This design was run with a modified .lib file in place of the original IHP SG13G2 PDK's. Gate delays, capacitances and power were changed (see the excerpt below), so these are not the results of the original IHP SG13G2. The PDK's .lef, .gds and wire RC files are unchanged.

## src/rtl/serial_tx_pkg.sv

```systemverilog
// Shared types and constants for the serial shift transmitter.
// Optional parity cycle is enabled by defining SERIAL_TX_PARITY_EN.
package serial_tx_pkg;

   typedef enum logic [1:0] {
      IDLE  = 2'b00,
      SHIFT = 2'b01,
      DONE  = 2'b10
   } tx_state_e;

   localparam int unsigned DEFAULT_WIDTH = 8;

   // Bit counter width: must hold WIDTH without wrapping.
   function automatic int unsigned cnt_width(input int unsigned width);
      return $clog2(width + 1);
   endfunction

endpackage

```

## src/rtl/serial_shift_transmitter_load_register.sv

```systemverilog
// WIDTH-wide rising-edge D register with enable and asynchronous active-high reset.
module load_register
   import serial_tx_pkg::*;
#(
   parameter int unsigned WIDTH = DEFAULT_WIDTH
) (
   input  logic             clk,
   input  logic             reset,
   input  logic             E,
   input  logic [WIDTH-1:0] D,
   output logic [WIDTH-1:0] Q
);

   logic [WIDTH-1:0] word_q;

   always_ff @(posedge clk or posedge reset) begin
      if (reset) begin
         word_q <= '0;
      end else if (E) begin
         word_q <= D;
      end
   end

   assign Q = word_q;

endmodule

```

## src/rtl/serial_shift_transmitter.sv

```systemverilog
// Parallel-in, serial-out transmitter, LSB first, with valid and end-of-word pulse.
// Define SERIAL_TX_PARITY_EN to append an even-parity bit after the data bits.
module serial_shift_transmitter
   import serial_tx_pkg::*;
#(
   parameter int unsigned WIDTH = DEFAULT_WIDTH
) (
   input  logic             clk,
   input  logic             reset,
   input  logic [WIDTH-1:0] D,
   input  logic             E,
   output logic             ready,
   output logic             Q,
   output logic             valid,
   output logic             done
);

   localparam int unsigned     CW   = cnt_width(WIDTH);
   localparam logic [CW-1:0]   LAST = CW'(WIDTH - 1);

   tx_state_e        state_q, state_d;
   logic [CW-1:0]    cnt_q, cnt_d;
   logic [WIDTH-1:0] sr_q, sr_d;
   logic [WIDTH-1:0] word_q;
   logic [WIDTH-1:0] cur;
   logic             load_en;

   assign load_en = E && ready;

   load_register #(.WIDTH(WIDTH)) u_load (
      .clk   (clk),
      .reset (reset),
      .E     (load_en),
      .D     (D),
      .Q     (word_q)
   );

   // The first data cycle reads the freshly captured word; from then on the
   // shift register holds the right-shifted copy, so it is cleared on load.
   assign cur = (cnt_q == '0) ? word_q : sr_q;

   always_ff @(posedge clk or posedge reset) begin
      if (reset) begin
         state_q <= IDLE;
         cnt_q   <= '0;
         sr_q    <= '0;
      end else begin
         state_q <= state_d;
         cnt_q   <= cnt_d;
         sr_q    <= sr_d;
      end
   end

   always_comb begin
      state_d = state_q;
      cnt_d   = cnt_q;
      sr_d    = sr_q;
      ready   = 1'b0;
      valid   = 1'b0;
      done    = 1'b0;
      Q       = 1'b0;
      case (state_q)
         IDLE: begin
            ready = 1'b1;
            if (E) begin
               cnt_d   = '0;
               sr_d    = '0;
               state_d = SHIFT;
            end
         end
         SHIFT: begin
            valid = 1'b1;
            Q     = cur[0];
            sr_d  = cur >> 1;
`ifdef SERIAL_TX_PARITY_EN
            if (cnt_q == CW'(WIDTH)) begin
               Q       = ^word_q;
               state_d = DONE;
            end else begin
               cnt_d = cnt_q + CW'(1);
            end
`else
            cnt_d = cnt_q + CW'(1);
            if (cnt_q == LAST) begin
               state_d = DONE;
            end
`endif
         end
         DONE: begin
            done    = 1'b1;
            state_d = IDLE;
         end
         default: begin
            state_d = IDLE;
         end
      endcase
   end

endmodule

```

## config.mk

```make
export PLATFORM = ihp-sg13g2
export DESIGN_NAME = serial_shift_transmitter
export DESIGN_NICKNAME = d
export VERILOG_FILES = /design/src/rtl/serial_tx_pkg.sv /design/src/rtl/serial_shift_transmitter_load_register.sv /design/src/rtl/serial_shift_transmitter.sv
export SDC_FILE = /design/constraint.sdc
export NUM_CORES = 1
export LEC_CHECK = 0
export ABC_AREA = 1
export BUFFER_PORTS_ARGS = -buffer_cell sg13g2_buf_2
export CAP_MARGIN = 0
export CORE_UTILIZATION = 40
export DETAILED_ROUTE_END_ITERATION = 10
export LIB_FILES = /design/modified/sg13g2_stdcell_typ_1p20V_25C.lib
export PLACE_DENSITY = 0.68
export SLEW_MARGIN = 20
export SYNTH_ARGS = -nofsm -noshare
export SYNTH_HDL_FRONTEND = slang
export SYNTH_SLANG_ARGS = --single-unit
```

## constraint.sdc

```tcl
create_clock -name clk -period 1.2 [get_ports clk]
set_clock_uncertainty 0.15 [all_clocks]
set_input_delay 0.24 -clock clk [delete_from_list [all_inputs] [get_ports clk]]
set_output_delay 0.24 -clock clk [all_outputs]
set_load 0.02 [all_outputs]
```

## ihp-sg13g2_excerpts/config.mk

```make
# Excerpt of ihp-sg13g2/config.mk
# The design's config.mk overrides what is set with ?=.
export DONT_USE_CELLS += \
sg13g2_lgcp_1 \
sg13g2_sighold \
sg13g2_slgcp_1 \
sg13g2_dfrbp_2
export IO_PLACER_V ?= Metal2
export IO_PLACER_H ?= Metal3
export CORE_MARGIN ?= 17.5
export PLACE_DENSITY ?= 0.65
export MIN_ROUTING_LAYER    ?= Metal2
export MAX_ROUTING_LAYER    ?= Metal5
```

## ihp-sg13g2_excerpts/tech.lef

```lef
# Excerpt of ihp-sg13g2/lef/sg13g2_tech.lef
LAYER Metal1
  TYPE ROUTING ;
  DIRECTION HORIZONTAL ;
  PITCH 0.42 ;
  WIDTH 0.16 ;
END Metal1
LAYER Metal2
  TYPE ROUTING ;
  DIRECTION VERTICAL ;
  PITCH 0.48 ;
  WIDTH 0.20 ;
END Metal2
LAYER Metal3
  TYPE ROUTING ;
  DIRECTION HORIZONTAL ;
  PITCH 0.42 ;
  WIDTH 0.20 ;
END Metal3
LAYER Metal4
  TYPE ROUTING ;
  DIRECTION VERTICAL ;
  PITCH 0.48 ;
  WIDTH 0.20 ;
END Metal4
LAYER Metal5
  TYPE ROUTING ;
  DIRECTION HORIZONTAL ;
  PITCH 0.42 ;
  WIDTH 0.20 ;
END Metal5
# Excerpt of ihp-sg13g2/lef/sg13g2_stdcell.lef
SITE CoreSite
  CLASS CORE ;
  SIZE 0.48 BY 3.78 ;
END CoreSite
```

## ihp-sg13g2_excerpts/setRC.tcl

```tcl
# Excerpt of ihp-sg13g2/setRC.tcl
# Resistance in kohm and capacitance in pF, per um of wire. Final timing uses extracted values instead.
set_layer_rc -layer Metal2 -resistance 2.53519E-03 -capacitance 1.69121E-04
set_layer_rc -layer Metal3 -resistance 1.54329E-03 -capacitance 1.82832E-04
set_layer_rc -layer Metal4 -resistance 6.31424E-04 -capacitance 1.66454E-04
set_layer_rc -layer Metal5 -resistance 6.84051E-04 -capacitance 8.57431E-05
set_wire_rc -signal -resistance 2.07259E-03 -capacitance 1.73072E-04
set_wire_rc -clock -resistance 2.48603E-03 -capacitance 1.44812E-04
```

## ihp-sg13g2_excerpts/modified/cells.lib

```liberty
/* modified .lib (not the original values) */
/* An excerpt, not the whole library; the values are the modified ones that the flow read. Cells:
   for some kinds of gate, the type with the most instances after synthesis of run 1. It also covers
   part of the worst setup path after synthesis of run 1. Some of that path's arcs have their delay
   table, with only the index points near the path's slews and loads. The other tables are samples,
   cut to their first index points. Everything else is left out. */
/* /design/modified/sg13g2_stdcell_typ_1p20V_25C.lib (modified) */
library (sg13g2_stdcell_typ_1p20V_25C) {
  delay_model : table_lookup;
  capacitive_load_unit (1,pf);
  leakage_power_unit : "1pW";
  time_unit : "1ns";
  voltage_unit : "1V";
  input_threshold_pct_fall : 50;
  input_threshold_pct_rise : 50;
  nom_voltage : 1.2;
  output_threshold_pct_fall : 50;
  output_threshold_pct_rise : 50;
  slew_lower_threshold_pct_fall : 20;
  slew_lower_threshold_pct_rise : 20;
  slew_upper_threshold_pct_fall : 80;
  slew_upper_threshold_pct_rise : 80;
  power_lut_template (POWER_7x7ds1) {
    variable_1 : input_transition_time;
    variable_2 : total_output_net_capacitance;
  }
  lu_table_template (TIMING_DELAY_7x7ds1) {
    variable_1 : input_net_transition;
    variable_2 : total_output_net_capacitance;
  }
  power_lut_template (passive_POWER_7x1ds1) {
    variable_1 : input_transition_time;
  }
  cell (sg13g2_a21oi_2) {
    area : 14.5152;
    cell_leakage_power : 192.315;
    pin (Y) {
      direction : "output";
      function : "!((A1*A2)+B1)";
      max_capacitance : 0.6;
      timing () {
        related_pin : "A1";
        timing_sense : negative_unate;
        timing_type : combinational;
        cell_rise (TIMING_DELAY_7x7ds1) {
          index_1 ("0.0186, 0.0966, 0.174");
          index_2 ("0.001, 0.0468");
          values ( \
            "0.0537884, 0.224935", \
            "0.0847954, 0.265725", \
            "0.101102, 0.299906" \
          );
        }
      }
    }
    pin (A1) {
      direction : "input";
      capacitance : 0.00470856;
    }
    pin (A2) {
      direction : "input";
      capacitance : 0.00492503;
    }
    pin (B1) {
      direction : "input";
      capacitance : 0.00456849;
    }
  }
  cell (sg13g2_buf_8) {
    area : 23.5872;
    cell_leakage_power : 838.155;
    pin (X) {
      direction : "output";
      function : "A";
      max_capacitance : 2.4;
      timing () {
        related_pin : "A";
        timing_sense : positive_unate;
        timing_type : combinational;
        cell_rise (TIMING_DELAY_7x7ds1) {
          index_1 ("0.0186, 0.0966");
          index_2 ("0.001, 0.1872");
          values ( \
            "0.0497247, 0.114553", \
            "0.0833739, 0.149249" \
          );
        }
      }
    }
    pin (A) {
      direction : "input";
      capacitance : 0.00882275;
    }
  }
  cell (sg13g2_dfrbpq_1) {
    area : 48.9888;
    cell_leakage_power : 796.405;
    pin (Q) {
      direction : "output";
      function : "IQ";
      max_capacitance : 0.3;
      timing () {
        related_pin : "CLK";
        timing_sense : non_unate;
        timing_type : rising_edge;
        cell_rise (TIMING_DELAY_7x7ds1) {
          index_1 ("0.0186, 0.0966");
          index_2 ("0.001, 0.0234");
          values ( \
            "0.123486, 0.175029", \
            "0.153168, 0.205165" \
          );
        }
      }
    }
    pin (CLK) {
      direction : "input";
      capacitance : 0.00240962;
      internal_power () {
        rise_power (passive_POWER_7x1ds1) {
          index_1 ("0.0186, 0.0966");
          values ( \
            "0.0133666, 0.0128992" \
          );
        }
      }
    }
    pin (D) {
      direction : "input";
      capacitance : 0.00123507;
    }
    pin (RESET_B) {
      direction : "input";
      capacitance : 0.00442539;
    }
    ff (IQ,IQN) {
      clear : "RESET_B'";
      clocked_on : "CLK";
      next_state : "D";
    }
  }
  cell (sg13g2_inv_1) {
    area : 5.4432;
    cell_leakage_power : 56.7029;
    pin (Y) {
      direction : "output";
      function : "!(A)";
      max_capacitance : 0.3;
      timing () {
        related_pin : "A";
        timing_sense : negative_unate;
        timing_type : combinational;
        cell_fall (TIMING_DELAY_7x7ds1) {
          index_1 ("0.0186, 0.0966");
          index_2 ("0.001, 0.0234");
          values ( \
            "0.0226675, 0.0822489", \
            "0.04524, 0.134349" \
          );
        }
      }
    }
    pin (A) {
      direction : "input";
      capacitance : 0.00301082;
    }
  }
  cell (sg13g2_nand2_1) {
    area : 7.2576;
    cell_leakage_power : 132.43;
    pin (Y) {
      direction : "output";
      function : "!(A*B)";
      max_capacitance : 0.3;
      timing () {
        related_pin : "A";
        timing_sense : negative_unate;
        timing_type : combinational;
        cell_rise (TIMING_DELAY_7x7ds1) {
          index_1 ("0.0186, 0.0966");
          index_2 ("0.001, 0.0234");
          values ( \
            "0.0156754, 0.0599336", \
            "0.0301569, 0.089364" \
          );
        }
      }
      internal_power () {
        related_pin : "B";
        rise_power (POWER_7x7ds1) {
          index_1 ("0.0186, 0.0966");
          index_2 ("0.001, 0.0234, 0.039");
          values ( \
            "0.00168797, 0.00181564, 0.00179428", \
            "0.00155596, 0.00169785, 0.00170234" \
          );
        }
      }
    }
    pin (A) {
      direction : "input";
      capacitance : 0.00271277;
    }
    pin (B) {
      direction : "input";
      capacitance : 0.00279943;
    }
  }
  cell (sg13g2_nor2_1) {
    area : 7.2576;
    cell_leakage_power : 67.9973;
    pin (Y) {
      direction : "output";
      function : "!(A+B)";
      max_capacitance : 0.3;
      internal_power () {
        related_pin : "B";
        rise_power (POWER_7x7ds1) {
          index_1 ("0.0186, 0.0966, 0.174");
          index_2 ("0.001, 0.0234");
          values ( \
            "0.00268379, 0.00318576", \
            "0.00258356, 0.00288144", \
            "0.0027687, 0.00285486" \
          );
        }
      }
    }
    pin (A) {
      direction : "input";
      capacitance : 0.00212848;
    }
    pin (B) {
      direction : "input";
      capacitance : 0.00204334;
    }
  }
  cell (sg13g2_nor2b_2) {
    area : 12.7008;
    pin (Y) {
      direction : "output";
      function : "!(A+!B_N)";
      max_capacitance : 0.6;
      timing () {
        related_pin : "B_N";
        timing_sense : positive_unate;
        timing_type : combinational;
        cell_rise (TIMING_DELAY_7x7ds1) {
          index_1 ("0.0186, 0.0966, 0.174");
          index_2 ("0.001, 0.0468, 0.078");
          values ( \
            "0.0557757, 0.151927, 0.215684", \
            "0.0827746, 0.17901, 0.242969", \
            "0.100699, 0.197498, 0.261432" \
          );
        }
      }
    }
    pin (A) {
      direction : "input";
      capacitance : 0.00397016;
    }
    pin (B_N) {
      direction : "input";
      capacitance : 0.00187633;
    }
  }
  cell (sg13g2_nor3_2) {
    area : 16.3296;
    pin (Y) {
      direction : "output";
      function : "!(A+B+C)";
      max_capacitance : 0.6;
      timing () {
        related_pin : "A";
        timing_sense : negative_unate;
        timing_type : combinational;
        cell_rise (TIMING_DELAY_7x7ds1) {
          index_1 ("0.0186, 0.0966, 0.174");
          index_2 ("0.001, 0.0468, 0.078");
          values ( \
            "0.0495725, 0.194904, 0.292399", \
            "0.0673722, 0.214328, 0.312176", \
            "0.0779402, 0.229762, 0.327637" \
          );
        }
      }
    }
    pin (A) {
      direction : "input";
      capacitance : 0.00403178;
    }
    pin (B) {
      direction : "input";
      capacitance : 0.00402626;
    }
    pin (C) {
      direction : "input";
      capacitance : 0.00390029;
    }
  }
  cell (sg13g2_o21ai_1) {
    area : 9.072;
    cell_leakage_power : 200.091;
    pin (Y) {
      direction : "output";
      function : "!((A1+A2)*B1)";
      max_capacitance : 0.3;
      timing () {
        related_pin : "A1";
        timing_sense : negative_unate;
        timing_type : combinational;
        cell_rise (TIMING_DELAY_7x7ds1) {
          index_1 ("0.0186, 0.0966");
          index_2 ("0.001, 0.0234");
          values ( \
            "0.0594889, 0.199028", \
            "0.08486, 0.227868" \
          );
        }
      }
    }
    pin (A1) {
      direction : "input";
      capacitance : 0.00306811;
    }
    pin (A2) {
      direction : "input";
      capacitance : 0.00303995;
    }
    pin (B1) {
      direction : "input";
      capacitance : 0.00292076;
    }
  }
}
```

# results with the modified .lib
Yosys cells after proc, flatten, opt, wreduce, memory -nomap -nowiden
Index checks and enable logic that the tools add are counted.
{ "totals": {"elab_cells": 28, "in_bits": 11, "reg_bits": 22, "output_inout_bits": 4} }
{ "op_classes": {"n_eq_ne": 5, "reduce_logical": 6, "muxes": 12, "n_addsub": 1} }
{ "op_table": {"columns": ["op", "n"], "rows": [
  ["$mux W8", 2],
  ["$pmux W8 S2", 1],
  ["$pmux W4 S2", 1],
  ["$add A4 B1 Y4 const B", 1],
  ["$eq A4 B3 Y1 const B", 1],
  ["$logic_not A4 Y1", 1],
  ["$mux W1", 4],
  ["$mux W2", 2],
  ["$mux W4", 1],
  ["$ne A2 B2 Y1 const B", 2],
  ["$pmux W2 S2", 1],
  ["$reduce_and A2 Y1", 2],
  ["$eq A2 B1 Y1 const B", 1],
  ["$eq A2 B2 Y1 const B", 1],
  ["$logic_not A2 Y1", 1],
  ["$reduce_bool A2 Y1", 1],
  ["$logic_and A1 B1 Y1", 1]
]} }

Logic depth before layout (Yosys ltp)
Gate-level depths: netlist of run 1.
{ "logic_depth": {"depth_word": 3, "mapped_depth": 5, "depth_no_buf": 5} }

Hierarchy
A second synthesis of run 1 with hierarchy kept.
{ "unflattened": {"cells_unflattened": 124, "hier_area_um2": 1970.4} }
{ "by_module_without_submodules": {"columns": ["module", "cells_each", "area_per_inst_um2", "n_inst", "seq_area_each_um2"], "rows": [
  ["serial_shift_transmitter", 89, 1261.0, 1, 636.9],
  ["load_register", 35, 709.4, 1, 391.9]
]} }

Least setup slack after synthesis of run 1
OpenSTA, ideal clock, no wires.
{ "synth_timing": {"kind": "register -> output", "start": "register state_q[0]", "end": "output port Q", "setup_slack_ns": 0.335, "arrival_ns": 0.475, "n_path_buf": 1, "stages_incl_launch_ff": 5, "required_time_ns": 0.810, "path_cell_list": "dfrbpq_1 -> nor2b_2 -> buf_8 -> inv_1 -> nor3_2"} }
{ "synth_between": {"elab_chain_cells": 2} }
{ "synth_lines": {"columns": ["element", "line", "source"], "rows": [
  ["from (decl)", "serial_shift_transmitter.sv:21", "tx_state_e state_q, state_d;"],
  ["from (signal assigned)", "serial_shift_transmitter.sv:48", "state_q <= state_d;"],
  ["$eq A2 B1 Y1", "serial_shift_transmitter.sv:62", "case (state_q)"],
  ["$mux W1", "serial_shift_transmitter.sv:62", null],
  ["to (decl)", "serial_shift_transmitter.sv:13", "output logic Q,"]
]} }
No other way between the ends.

Worst setup path in the final report of run 1
Ends and elaborated chain as after synthesis.

Cells and area after synthesis of run 1, for the excerpt's cell types
{ "synth_cells_by_type": {"columns": ["lib_cell", "n", "total_area_um2"], "rows": [
  ["nand2_1", 22, 159.7],
  ["dfrbpq_1", 21, 1028.8],
  ["nor2_1", 12, 87.1],
  ["inv_1", 11, 59.9],
  ["o21ai_1", 6, 54.4],
  ["a21oi_2", 4, 58.1],
  ["buf_8", 2, 47.2],
  ["nor3_2", 1, 16.3],
  ["nor2b_2", 1, 12.7],
  ["other types (7)", 33, 306.6],
  ["total", 113, 1830.7]
]} }

Cell delays on the worst setup path before layout of run 1
OpenSTA, ideal clock, no wires.
{ "synth_path_start": {"kind": "register -> output", "launch_clk_at_ns": 0.0000} }
{ "synth_path_arcs": {"columns": ["lib_cell", "arc", "edges", "input_slew_ns", "output_load_pF", "cell_delay_ns"], "rows": [
  ["dfrbpq_1", "CLK->Q", "rise->rise", 0.0000, 0.0101, 0.1374],
  ["nor2b_2", "B_N->Y", "rise->rise", 0.0413, 0.0195, 0.1024],
  ["buf_8", "A->X", "rise->rise", 0.0703, 0.0465, 0.0880],
  ["inv_1", "A->Y", "rise->fall", 0.0342, 0.0041, 0.0362],
  ["nor3_2", "A->Y", "fall->rise", 0.0253, 0.0200, 0.1114]
]} }
{ "synth_capture": {"arrival_ns": 0.4755, "required_time_ns": 0.8100, "setup_slack_ns": 0.3345} }

# results with the modified .lib
==> results of run 1 <==
## state kept, by name, summed over array words and instances (netlist names)
register,cells
u_load.Q,8
cnt_q,4
state_q,2
sr_q,7
## cells in the final DEF (no fill, tap or decap)
master	count
buf_2	24
nand2_1	22
dfrbpq_1	21
nand3_1	15
nor2_1	12
inv_1	11
nand2b_1	7
o21ai_1	6
a21oi_2	4
buf_1	4
nor2_2	3
a21oi_1	3
nand2_2	2
nor2b_1	2
nor2b_2	1
inv_2	1
nor3_2	1
## tightest hold or removal path: stages
cell     delay, ns
buf_2         0.05
nor2_1        0.04
a21oi_1       0.03
## area by class of cell
class / count / area, um^2 / share of cell area (%)
clock buffer: 8 / 72.58 / 3.575
inverter: 12 / 67.13 / 3.307
multi-input combinational: 78 / 687.7 / 33.87
sequential: 21 / 1029 / 50.67
timing repair buffer: 20 / 174.2 / 8.579
## where the power goes
part / switching [W] / internal [W]
combinational: 0.000401 / 0.000280
sequential: 0.0000948 / 0.00164
clock: 0.000140 / 0.000142
total: 0.000636 / 0.00206
## routing by layer
metal	share of wire, %	vias up
Metal4	1.5	0
Metal1	-	427
Metal2	56	314
Metal3	43	8
Metal5	0	-
## final timing paths
kind,from,cells past startpoint,slack (ns),end
worst max-delay path,state_q[0]$_DFFE_PP0P_,4,0.14,Q
worst min-delay path,D[6],3,0.07,u_load.Q[6]$_DFFE_PP0P_
worst max register to register,state_q[0]$_DFFE_PP0P_,5,0.38,cnt_q[3]$_DFFE_PP0P_
worst min register to register,sr_q[2]$_DFFE_PP0P_,2,0.07,sr_q[2]$_DFFE_PP0P_
max in group asynchronous,reset,3,0.50,sr_q[0]$_DFFE_PP0P_
min in group asynchronous,reset,2,0.23,u_load.Q[7]$_DFFE_PP0P_
## through the flow
step                      util [%]  hold slack, ns
after global placement       45.34         0.05824
after CTS                    47.02         0.06081
after floorplan                  -         0.04772
after global routing         47.02         0.05386
after detailed placement     45.34         0.05848
final                        47.02         0.06595
## kinds of logic (layout without fill, tap and decap cells)
kind of cell / count (synthesis) / after routing / share of synthesized area [%]
DFF: 21 / 21 / 56.19
AOI/OAI and AO/OA: 13 / 13 / 7.631
buffers and inverters: 14 / 40 / 6.244
and+or+nand+nor: 65 / 65 / 29.93
==> results by group, run 1 <==
Die
  • Die width: between 100 and 150 um
  • Initial cell density of the core: 42.39%
  • Num ports: 15
  • Die area: approximately 11000 um^2
  • Row count: 17
  • Chip Height: 102.7 um
  • # Taps: 0
  • Core area: roughly 4300 um^2

Timing
  • Fin Setup TNS: 0 ns
  • Fmax: between 900 and 1000 MHz
  • Actual slew at the worst max-slew pin: roughly 0.18 ns
  • Max-slew violations: 0
  • RSZ-0062 raised after global routing: no
  • Final period util: roughly nine tenths
  • Max-fanout violation count: 0
  • Worst rel slew slack: around 93%
  • Setup violators final: 0
  • Final WS setup: between 0.1 and 0.15 ns
  • Final min period: 1.058 ns
  • Hold Violations, Final: 0

CTS
  • Clock Tree Root: buf_2
  • Clock latency on the worst-skew pair: approximately 0.17 ns
  • Post-CTS sizing: 0
  • Setup repair bufs after CTS: 0
  • Cts hold-fix bufs: 0
  • Clock transition at path regs: around 0.05 ns
  • Sink Count: 21
  • Longest Clk Path Bufs: 2
  • Total CTS buffers: 5
  • CTS tree: done
  • # H-tree levels: 2

Critical path
  • Buffers & Inverters on Critical Path: 2
  • Crit path largest cell delay: 0.16 ns
  • Worst Setup End Kind: output port
  • Worst-path fanout max: 8
  • Crit-path slowest cell: dfrbpq_1
  • Worst path cell trace: nor2b_2 -> inv_1 -> nor3_2 -> buf_2
  • Critical path class: reg -> out
  • CP Launch Type: register
  • Worst Path Arrival: around 0.67 ns
  • CP required: about 0.8 ns
  • Critical path's top delay family: simple AND/OR/NAND/NOR gates

Global route
  • GRT Total Usage: approximately 4.1%
  • Grt Metal2 use: approximately a tenth
  • Gr busiest metal: Metal2
  • Initial antenna violation count: 0
  • Vias in the first global route: approximately 800
  • First-pass GRT wire length: 4.536 mm
  • Routing usage on Metal4: 0%
  • Gr ovfl total: 0
  • Global Route Metal3 Usage: roughly 6.4%
  • Pin count of the biggest net entering global routing: 9

Finish
  • Area grow syn2layout: 10.90%
  • Design Area, Final: approximately 2000 um^2
  • Final nets: roughly 150
  • Final cell count without fillers: roughly 140
  • Filler cells: ~270
  • Ant. Diodes: 0
  • Share of layout cells above drive strength 1: about a quarter

Synth
  • Syn nets: ~120
  • Syn_area_per_cell: 16.20 um^2
  • Area leader, netlist: dfrbpq_1
  • Synth cell types: 16
  • Synth top cells by count: nand2_1 (22), dfrbpq_1 (21), nand3_1 (15), nor2_1 (12), inv_1 (11)
  • Mapped Area: 1831 um^2
  • Ys Warns: 1
  • Synth Flop Type: dfrbpq_1
  • FF+latch count, synth: 21
  • Synth top area share: between 50% and 60%
  • Dominant cell by count in the synthesized netlist: nand2_1
  • Gate count of the mapped netlist: ~110
  • Register area share after synthesis: 56.19%
  • Top cells by area, synth: dfrbpq_1 (56%), nand2_1 (8.7%), nand3_1 (7.4%), nor2_1 (4.8%), nand2b_1 (3.5%)

Min path
  • Worst min-delay path category: in -> reg

Placed design
  • DP Area: approximately 2000 um^2
  • I/O Buffers: 14
  • DPL Wire Length: between 2 and 2.5 mm
  • Placed Cells incl. Taps: ~130
  • Setup WS pre-CTS: about 0.31 ns
  • Final GP Congestion: around 0.47

Pwr
  • Worst vdd ir: roughly 0.0064 V
  • Pwr per Cell Area: 1328 nW/um^2
  • Total Power: between 0.002 and 0.003 W
  • Lkg Pwr: 191.5 nW

Drt
  • Routed wl Metal3: between 1 and 1.5 mm
  • DRT Metal2 WL: 1.520 mm
  • Detailed-route wire length per cell: a little under 20 um
  • Vias/cell: 5.388
  • Total number of vias: 749
  • DR DRC count: 0
  • Final ANT Viol Nets: 0
  • Drt pass-1 iters: 4
  • Starting DRT DRC Count: between 40 and 50
  • Routed Wire Length: 2.737 mm
  • DR WL Metal4: 40 um

Run status
  • Status: finished, final reports clean

Job
  • Max cap viols: 0
Power figures use the tool's default switching activity.
==> run 2, diff against run 1 <==
- SETUP_SLACK_MARGIN: default -> 0.3
- clock period: 1.2 -> 1.1 ns (I/O delays scaled with it)
# results with the modified .lib
==> run 2 against run 1 <==
Design area rose by 17%. Non-clock buffer count grew 26. Sequential share of layout area is 6.7 points lower. Sequential cell count stayed put. Via count rose by 23%. Global-route usage increased by 0.88 points.
==> results by group, run 2 (synthesis gave the netlist of run 1 again) <==
Run status
  • Status: finished, final reports clean

Drt
  • Vias/cell: 5.564 (+3.3%)
  • Routed wl Metal3: 1.371 mm (+17%)
  • Final ANT Viol Nets: 0 (unchanged)
  • Routed Wire Length: 3.408 mm (+25%)
  • Starting DRT DRC Count: 96 (+96%)
  • DRT Metal2 WL: 1.901 mm (+25%)
  • DR DRC count: 0 (unchanged)
  • Drt pass-1 iters: 4 (unchanged)
  • DR WL Metal4: 135 um (+240%)
  • Total number of vias: 918 (+23%)
  • Detailed-route wire length per cell: 20.65 um (+4.9%)

Pwr
  • Lkg Pwr: 171.5 nW (-10%)
  • Worst vdd ir: 0.02739 V (+330%)
  • Total Power: 0.003456 W (+28%)
  • Pwr per Cell Area: 1461 nW/um^2 (+10%)

Finish
  • Ant. Diodes: 0 (unchanged)
  • Final core utilization: 54.79% (+7.8 points)
  • Final nets: 175 (+17%)
  • Most frequent cells in the layout: buf_2 (25), buf_1 (22), nand2_1 (21)
  • Area of the multi-input gates: 704.0 um^2 (+2.4%)
  • Register Area: 1040 um^2 (+1.1%)
  • Share of layout cells above drive strength 1: 33.94% (+8.0 points)
  • Filler cells: 249 (-6.4%)
  • Max FFs per register: 8 (unchanged)
  • Design Area, Final: 2366 um^2 (+17%)
  • Commonest non-fill, non-tap cell in the layout: buf_2
  • Area grow syn2layout: 29.24%

CTS
  • Cts hold-fix bufs: 0 (unchanged)
  • CTS tree: done
  • Sink Count: 21 (unchanged)
  • Clock transition at path regs: 0.06 ns (about the same)
  • # H-tree levels: 2 (unchanged)
  • Longest Clk Path Bufs: 2 (unchanged)
  • Total CTS buffers: 5 (unchanged)
  • Clock latency on the worst-skew pair: 0.17 ns (about the same)
  • Clock Tree Root: buf_2

Global route
  • GRT Total Usage: 4.938% (+0.88 points)
  • Initial antenna violation count: 0 (unchanged)
  • Pin count of the biggest net entering global routing: 9 (unchanged)
  • Gr ovfl total: 0 (unchanged)
  • First-pass GRT wire length: 5.565 mm (+23%)
  • Vias in the first global route: 899 (+13%)

Timing
  • Hold Violations, Final: 0 (unchanged)
  • Max-fanout violation count: 0 (unchanged)
  • Actual slew at the worst max-slew pin: 0.1407 ns (-0.03743 ns)
  • Final period util: between 90% and 100%
  • Max-slew violations: 0 (unchanged)
  • Fmax: just over 1000 MHz
  • Final min period: between 0.9 and 1 ns
  • Setup violators final: 0 (unchanged)
  • Worst hold margin: 0.04471 ns (-0.02124 ns)
  • Worst rel slew slack: 94.39% (+1.5 points)
  • RSZ-0062 raised after global routing: yes
  • Fin Setup TNS: 0 ns (unchanged)

Die
  • # Taps: 0 (unchanged)
  • Die width: 102.7 um (unchanged)
  • Die area: 10540 um^2 (unchanged)
  • Num ports: 15 (unchanged)
  • Row count: 17 (unchanged)
  • Core area: 4318 um^2 (unchanged)
  • Chip Height: 102.7 um (unchanged)
  • Initial cell density of the core: 42.39% (unchanged)

Critical path
  • Worst-path fanout max: 3 (-5)
  • CP required: 0.73 ns (-0.08 ns)
  • Worst Path Arrival: 0.62 ns (-0.05 ns)
  • Worst Setup End Kind: output port
  • Crit-path slowest cell: dfrbpq_2
  • Critical path class: reg -> out
  • Worst path cell trace: nor2_2 -> nand2_2 -> nor2b_1 -> nor3_2 -> buf_2
  • CP Launch Type: register
  • Crit path largest cell delay: 0.15 ns (about the same)

Placed design
  • DPL Wire Length: 2.250 mm (+3.9%)
  • Final GP Congestion: 0.4676 (-0.43%)
  • I/O Buffers: 14 (unchanged)
  • DP Area: 1970 um^2 (+0.65%)

Min path
  • Worst min-delay path category: in -> reg

Job
  • Max cap viols: 0 (unchanged)
## run 2: path summary, 6_finish.rpt
path	startpoint	end	slack [ns]	depth (start not counted)
worst max-delay path	cnt_q[3]$_DFFE_PP0P_	Q	0.11	5
worst min-delay path	D[1]	u_load.Q[1]$_DFFE_PP0P_	0.04	3
worst max register to register	state_q[0]$_DFFE_PP0P_	cnt_q[3]$_DFFE_PP0P_	0.17	9
worst min register to register	sr_q[4]$_DFFE_PP0P_	sr_q[4]$_DFFE_PP0P_	0.07	2
max in group asynchronous	reset	u_load.Q[0]$_DFFE_PP0P_	0.49	3
min in group asynchronous	reset	u_load.Q[3]$_DFFE_PP0P_	0.11	2
## run 2: metal layers
metal / share of wire [%] / vias to the layer above / GRT usage, %
Metal3: 40 / 24 / 6.855
Metal4: 4.0 / 0 / 0
Metal5: 0 / - / 0
Metal1: - / 481 / -
Metal2: 56 / 413 / 13.87
## run 2: final cells by class
cell class | instances | share of cell area, %
Clock buffer | 8 | 3.067
Inverter | 12 | 2.991
Multi-Input combinational cell | 78 | 29.75
Sequential cell | 21 | 43.94
Timing Repair Buffer | 46 | 20.25
## run 2: critical path, delay by kind of cell (launching register included)
| family | cells | cell delay (ns) |
|---|---|---|
| buffers and inverters | 1 | 0.09 |
| DFF | 1 | 0.15 |
| and+or+nand+nor | 4 | 0.21 |
## run 2: report_power, final
group          internal (W)  total [W]  switching (W)
Combinational      0.000633    0.00125       0.000614
Clock              0.000155   0.000316       0.000160
Sequential          0.00181    0.00189      0.0000872
## run 2: through the flow
stage          setup slack, ns  std cells
2_1_floorplan           0.2720        113
3_3_place_gp            0.2519        132
3_5_place_dp            0.2395        132
4_1_cts                 0.1117        155
5_1_grt                0.04488        165
6_report                0.1061        165
## run 2: timing repair
| action | 4_1_cts | 5_1_grt |
|---|---|---|
| pin swaps | 5 | 7 |
| endpoints found under the setup margin | 9 | 20 |
| setup buffers | 15 | 10 |
| resized for setup | 10 | 15 |
| hold endpoints to repair | 0 | 0 |
==> run 3, diff against run 2 <==
- SYNTH_HIERARCHICAL: default -> 1
# results with the modified .lib
==> run 3 against run 2 <==
Die area grew 5.0%. Sequential cell count is the same. Count of clock-buffer cells in the layout is the same. Total power shrank 5.4%. Worst hold slack lost 0.013 ns. Clock power grew 23%. Routed wire length shrank 10%. Critical path depth grew 1. Global-route usage shrank 0.62 points. Combinational power shrank 23%. Synthesized area grew 7.6%. Register-to-register slack gained 0.11 ns.
==> results by group, run 3 <==
Synth
  • FF+latch count, synth: 21 (unchanged)
  • Synth Flop Type: dfrbpq_1
  • Dominant cell by count in the synthesized netlist: nand2_1
  • Syn_area_per_cell: 15.89 um^2 (-1.9%)
  • Area leader, netlist: dfrbpq_1
  • Ys Warns: 4 (+3)
  • Syn nets: 135 (+8.9%)
  • Gate count of the mapped netlist: 124 (+9.7%)
  • Synth top cells by count: nand2_1 (28), dfrbpq_1 (21), nand2_2 (17), nand3_1 (16), inv_1 (11)
  • Mapped Area: 1970 um^2 (+7.6%)
  • Register area share after synthesis: 52.21% (-4.0 points)
  • Synth top area share: 52.21% (-4.0 points)
  • Synth cell types: 17 (+1)
  • Top cells by area, synth: dfrbpq_1 (52%), nand2_1 (10%), nand2_2 (9.4%), nand3_1 (7.4%), nor2_1 (3.3%)

Timing
  • Final WS setup: 0.1234 ns (+0.01730 ns)
  • Worst hold margin: 0.03207 ns (-0.01264 ns)
  • Max-slew violations: 0 (unchanged)
  • Final min period: 0.9766 ns (-0.01730 ns)
  • Final period util: 88.78% (-1.6 points)
  • Worst rel slew slack: 91.29% (-3.1 points)
  • Actual slew at the worst max-slew pin: 0.2184 ns (+0.07774 ns)
  • RSZ-0062 raised after global routing: yes
  • Hold Violations, Final: 0 (unchanged)
  • Max-fanout violation count: 0 (unchanged)
  • Fin Setup TNS: 0 ns (unchanged)
  • Setup violators final: 0 (unchanged)
  • Fmax: 1024 MHz (+1.8%)

Global route
  • Gr ovfl total: 0 (unchanged)
  • First-pass GRT wire length: 5.112 mm (-8.1%)
  • GRT Total Usage: 4.320% (-0.62 points)
  • Pin count of the biggest net entering global routing: 9 (unchanged)
  • Initial antenna violation count: 0 (unchanged)
  • Vias in the first global route: 887 (-1.3%)

CTS
  • Clock latency on the worst-skew pair: 0.16 ns (about the same)
  • # H-tree levels: 2 (unchanged)
  • CTS tree: done
  • Clock transition at path regs: 0.04 ns (-0.02 ns)
  • Longest Clk Path Bufs: 2 (unchanged)
  • Total CTS buffers: 5 (unchanged)
  • Sink Count: 21 (unchanged)
  • Clock Tree Root: buf_4

Placed design
  • Final GP Congestion: 0.4806 (+2.8%)
  • DP Area: 2076 um^2 (+5.3%)
  • DPL Wire Length: 2.239 mm (-0.49%)
  • Setup WS pre-CTS: 0.1820 ns (-0.05749 ns)
  • I/O Buffers: 14 (unchanged)

Finish
  • Area of the multi-input gates: 767.5 um^2 (+9.0%)
  • Register Area: 1038 um^2 (-0.17%)
  • Final nets: 174 (-0.57%)
  • Commonest non-fill, non-tap cell in the layout: nand2_1
  • Ant. Diodes: 0 (unchanged)
  • Max FFs per register: 8 (unchanged)
  • Share of layout cells above drive strength 1: 37.20% (+3.3 points)
  • Most frequent cells in the layout: nand2_1 (27), nand2_2 (18), buf_2 (18)
  • Filler cells: 282 (+13%)
  • Area grow syn2layout: 19.15%
  • Design Area, Final: 2348 um^2 (-0.77%)

Die
  • Die width: 105.2 um (+2.5%)
  • Row count: 18 (+1)
  • Num ports: 15 (unchanged)
  • Core area: 4736 um^2 (+9.7%)
  • Die area: 11060 um^2 (+5.0%)
  • Chip Height: 105.2 um (+2.5%)
  • # Taps: 0 (unchanged)
  • Initial cell density of the core: 41.61% (-0.79 points)

Drt
  • Routed Wire Length: 3.064 mm (-10%)
  • Starting DRT DRC Count: 82 (-15%)
  • Drt pass-1 iters: 4 (unchanged)
  • DR DRC count: 0 (unchanged)
  • Detailed-route wire length per cell: 18.68 um (-9.5%)
  • Total number of vias: 864 (-5.9%)
  • Final ANT Viol Nets: 0 (unchanged)
  • Vias/cell: 5.268 (-5.3%)

Run status
  • Status: finished, final reports clean

Min path
  • Hold Crit Depth: 3 (unchanged)
  • Worst min-delay path category: in -> reg
  • WHS Endpoint: u_load/Q[1]$_DFFE_PP0P_
  • Hold_sp: D[1]

Critical path
  • CP required: 0.73 ns (about the same)
  • Critical path class: reg -> out
  • Worst flop-to-flop path startpoint: state_q[0]$_DFFE_PP0P_
  • Cell depth of the worst flop-to-flop path: 6 (-3)
  • Crit path largest cell delay: 0.15 ns (about the same)
  • Most frequent CP cell: nor2_2
  • Worst Path Arrival: 0.61 ns (about the same)
  • Worst-path fanout max: 4 (+1)
  • CP Launch Type: register
  • Worst path cell trace: nor2_2 -> nand2_2 -> inv_2 -> nor2_2 -> nor3_2 -> buf_2
  • Reg2reg end: cnt_q[1]$_DFFE_PP0P_
  • Worst Setup End Kind: output port
  • Crit-path slowest cell: dfrbpq_2
  • R2R Setup Slk: 0.28 ns (+0.11 ns)

Pwr
  • Worst vdd ir: 0.04804 V (+75%)
  • Pwr per Cell Area: 1393 nW/um^2 (-4.6%)
  • Lkg Pwr: 207.4 nW (+21%)

Job
  • Max cap viols: 0 (unchanged)
[run 3: kinds of logic (layout without fill, tap and decap cells)]
logic type / count (synthesis) / count (layout) / share of synthesized area (%)
flops: 21 / 21 / 52.21
compound gates: 3 / 3 / 1.381
simple gates: 83 / 83 / 37.02
buf+inv: 17 / 57 / 9.392
[run 3: layout make-up]
type	count	area share, %
timing repair buffer	34	13.76
multi-input combinational	86	32.69
clock buffer	8	4.250
sequential	21	44.20
inverter	15	5.100
[run 3: critical path: cells and delay by family, from the launching register on]
family	cells	cell delay, ns
and+or+nand+nor	4	0.16
DFF	1	0.15
buffers and inverters	2	0.13
[run 3: how the worst max path moves through the flow]
stage / startpoint / end / slack, ns / cells past startpoint
2_1_floorplan: cnt_q[0]$_DFFE_PP0P_ / Q / 0.27 / 5
3_3_place_gp: cnt_q[0]$_DFFE_PP0P_ / Q / 0.20 / 6
3_5_place_dp: cnt_q[0]$_DFFE_PP0P_ / Q / 0.18 / 6
4_1_cts: state_q[0]$_DFFE_PP0P_ / Q / 0.12 / 5
5_1_grt: cnt_q[2]$_DFFE_PP0P_ / Q / 0.08 / 6
6_report: cnt_q[2]$_DFFE_PP0P_ / Q / 0.12 / 6
[run 3: stage by stage]
| step | cells | total power (W) | util (%) |
|---|---|---|---|
| 4_1_cts | 162 | 0.003215 | 48.85 |
| 3_5_place_dp | 141 | 0.002681 | 43.83 |
| 5_1_grt | 164 | 0.003457 | 49.58 |
| 2_1_floorplan | 124 | 0.002526 | - |
| 3_3_place_gp | 141 | 0.002653 | 43.83 |
| 6_report | 164 | 0.003271 | 49.58 |
[run 3: where the power goes]
group	switching (W)	total, W	internal, W
Sequential	0.000115	0.00191	0.00180
Clock	0.000150	0.000389	0.000238
Combinational	0.000513	0.000968	0.000454
[run 3: per-layer routing]
layer   wire length (um)  GRT usage [%]  up-vias
Metal2              1764          11.84      375
Metal3              1184          6.186       13
Metal4               115              0        0
Metal5                 0              0        -
Metal1                 -              -      476
[run 3: repair_timing]
| item | 4_1_cts | 5_1_grt |
|---|---|---|
| endpoints found under the setup margin | 13 | 21 |
| hold buffers | 0 | 0 |
| setup buffers | 13 | 2 |
| resized for setup | 10 | 4 |
| pin swaps | 5 | 2 |
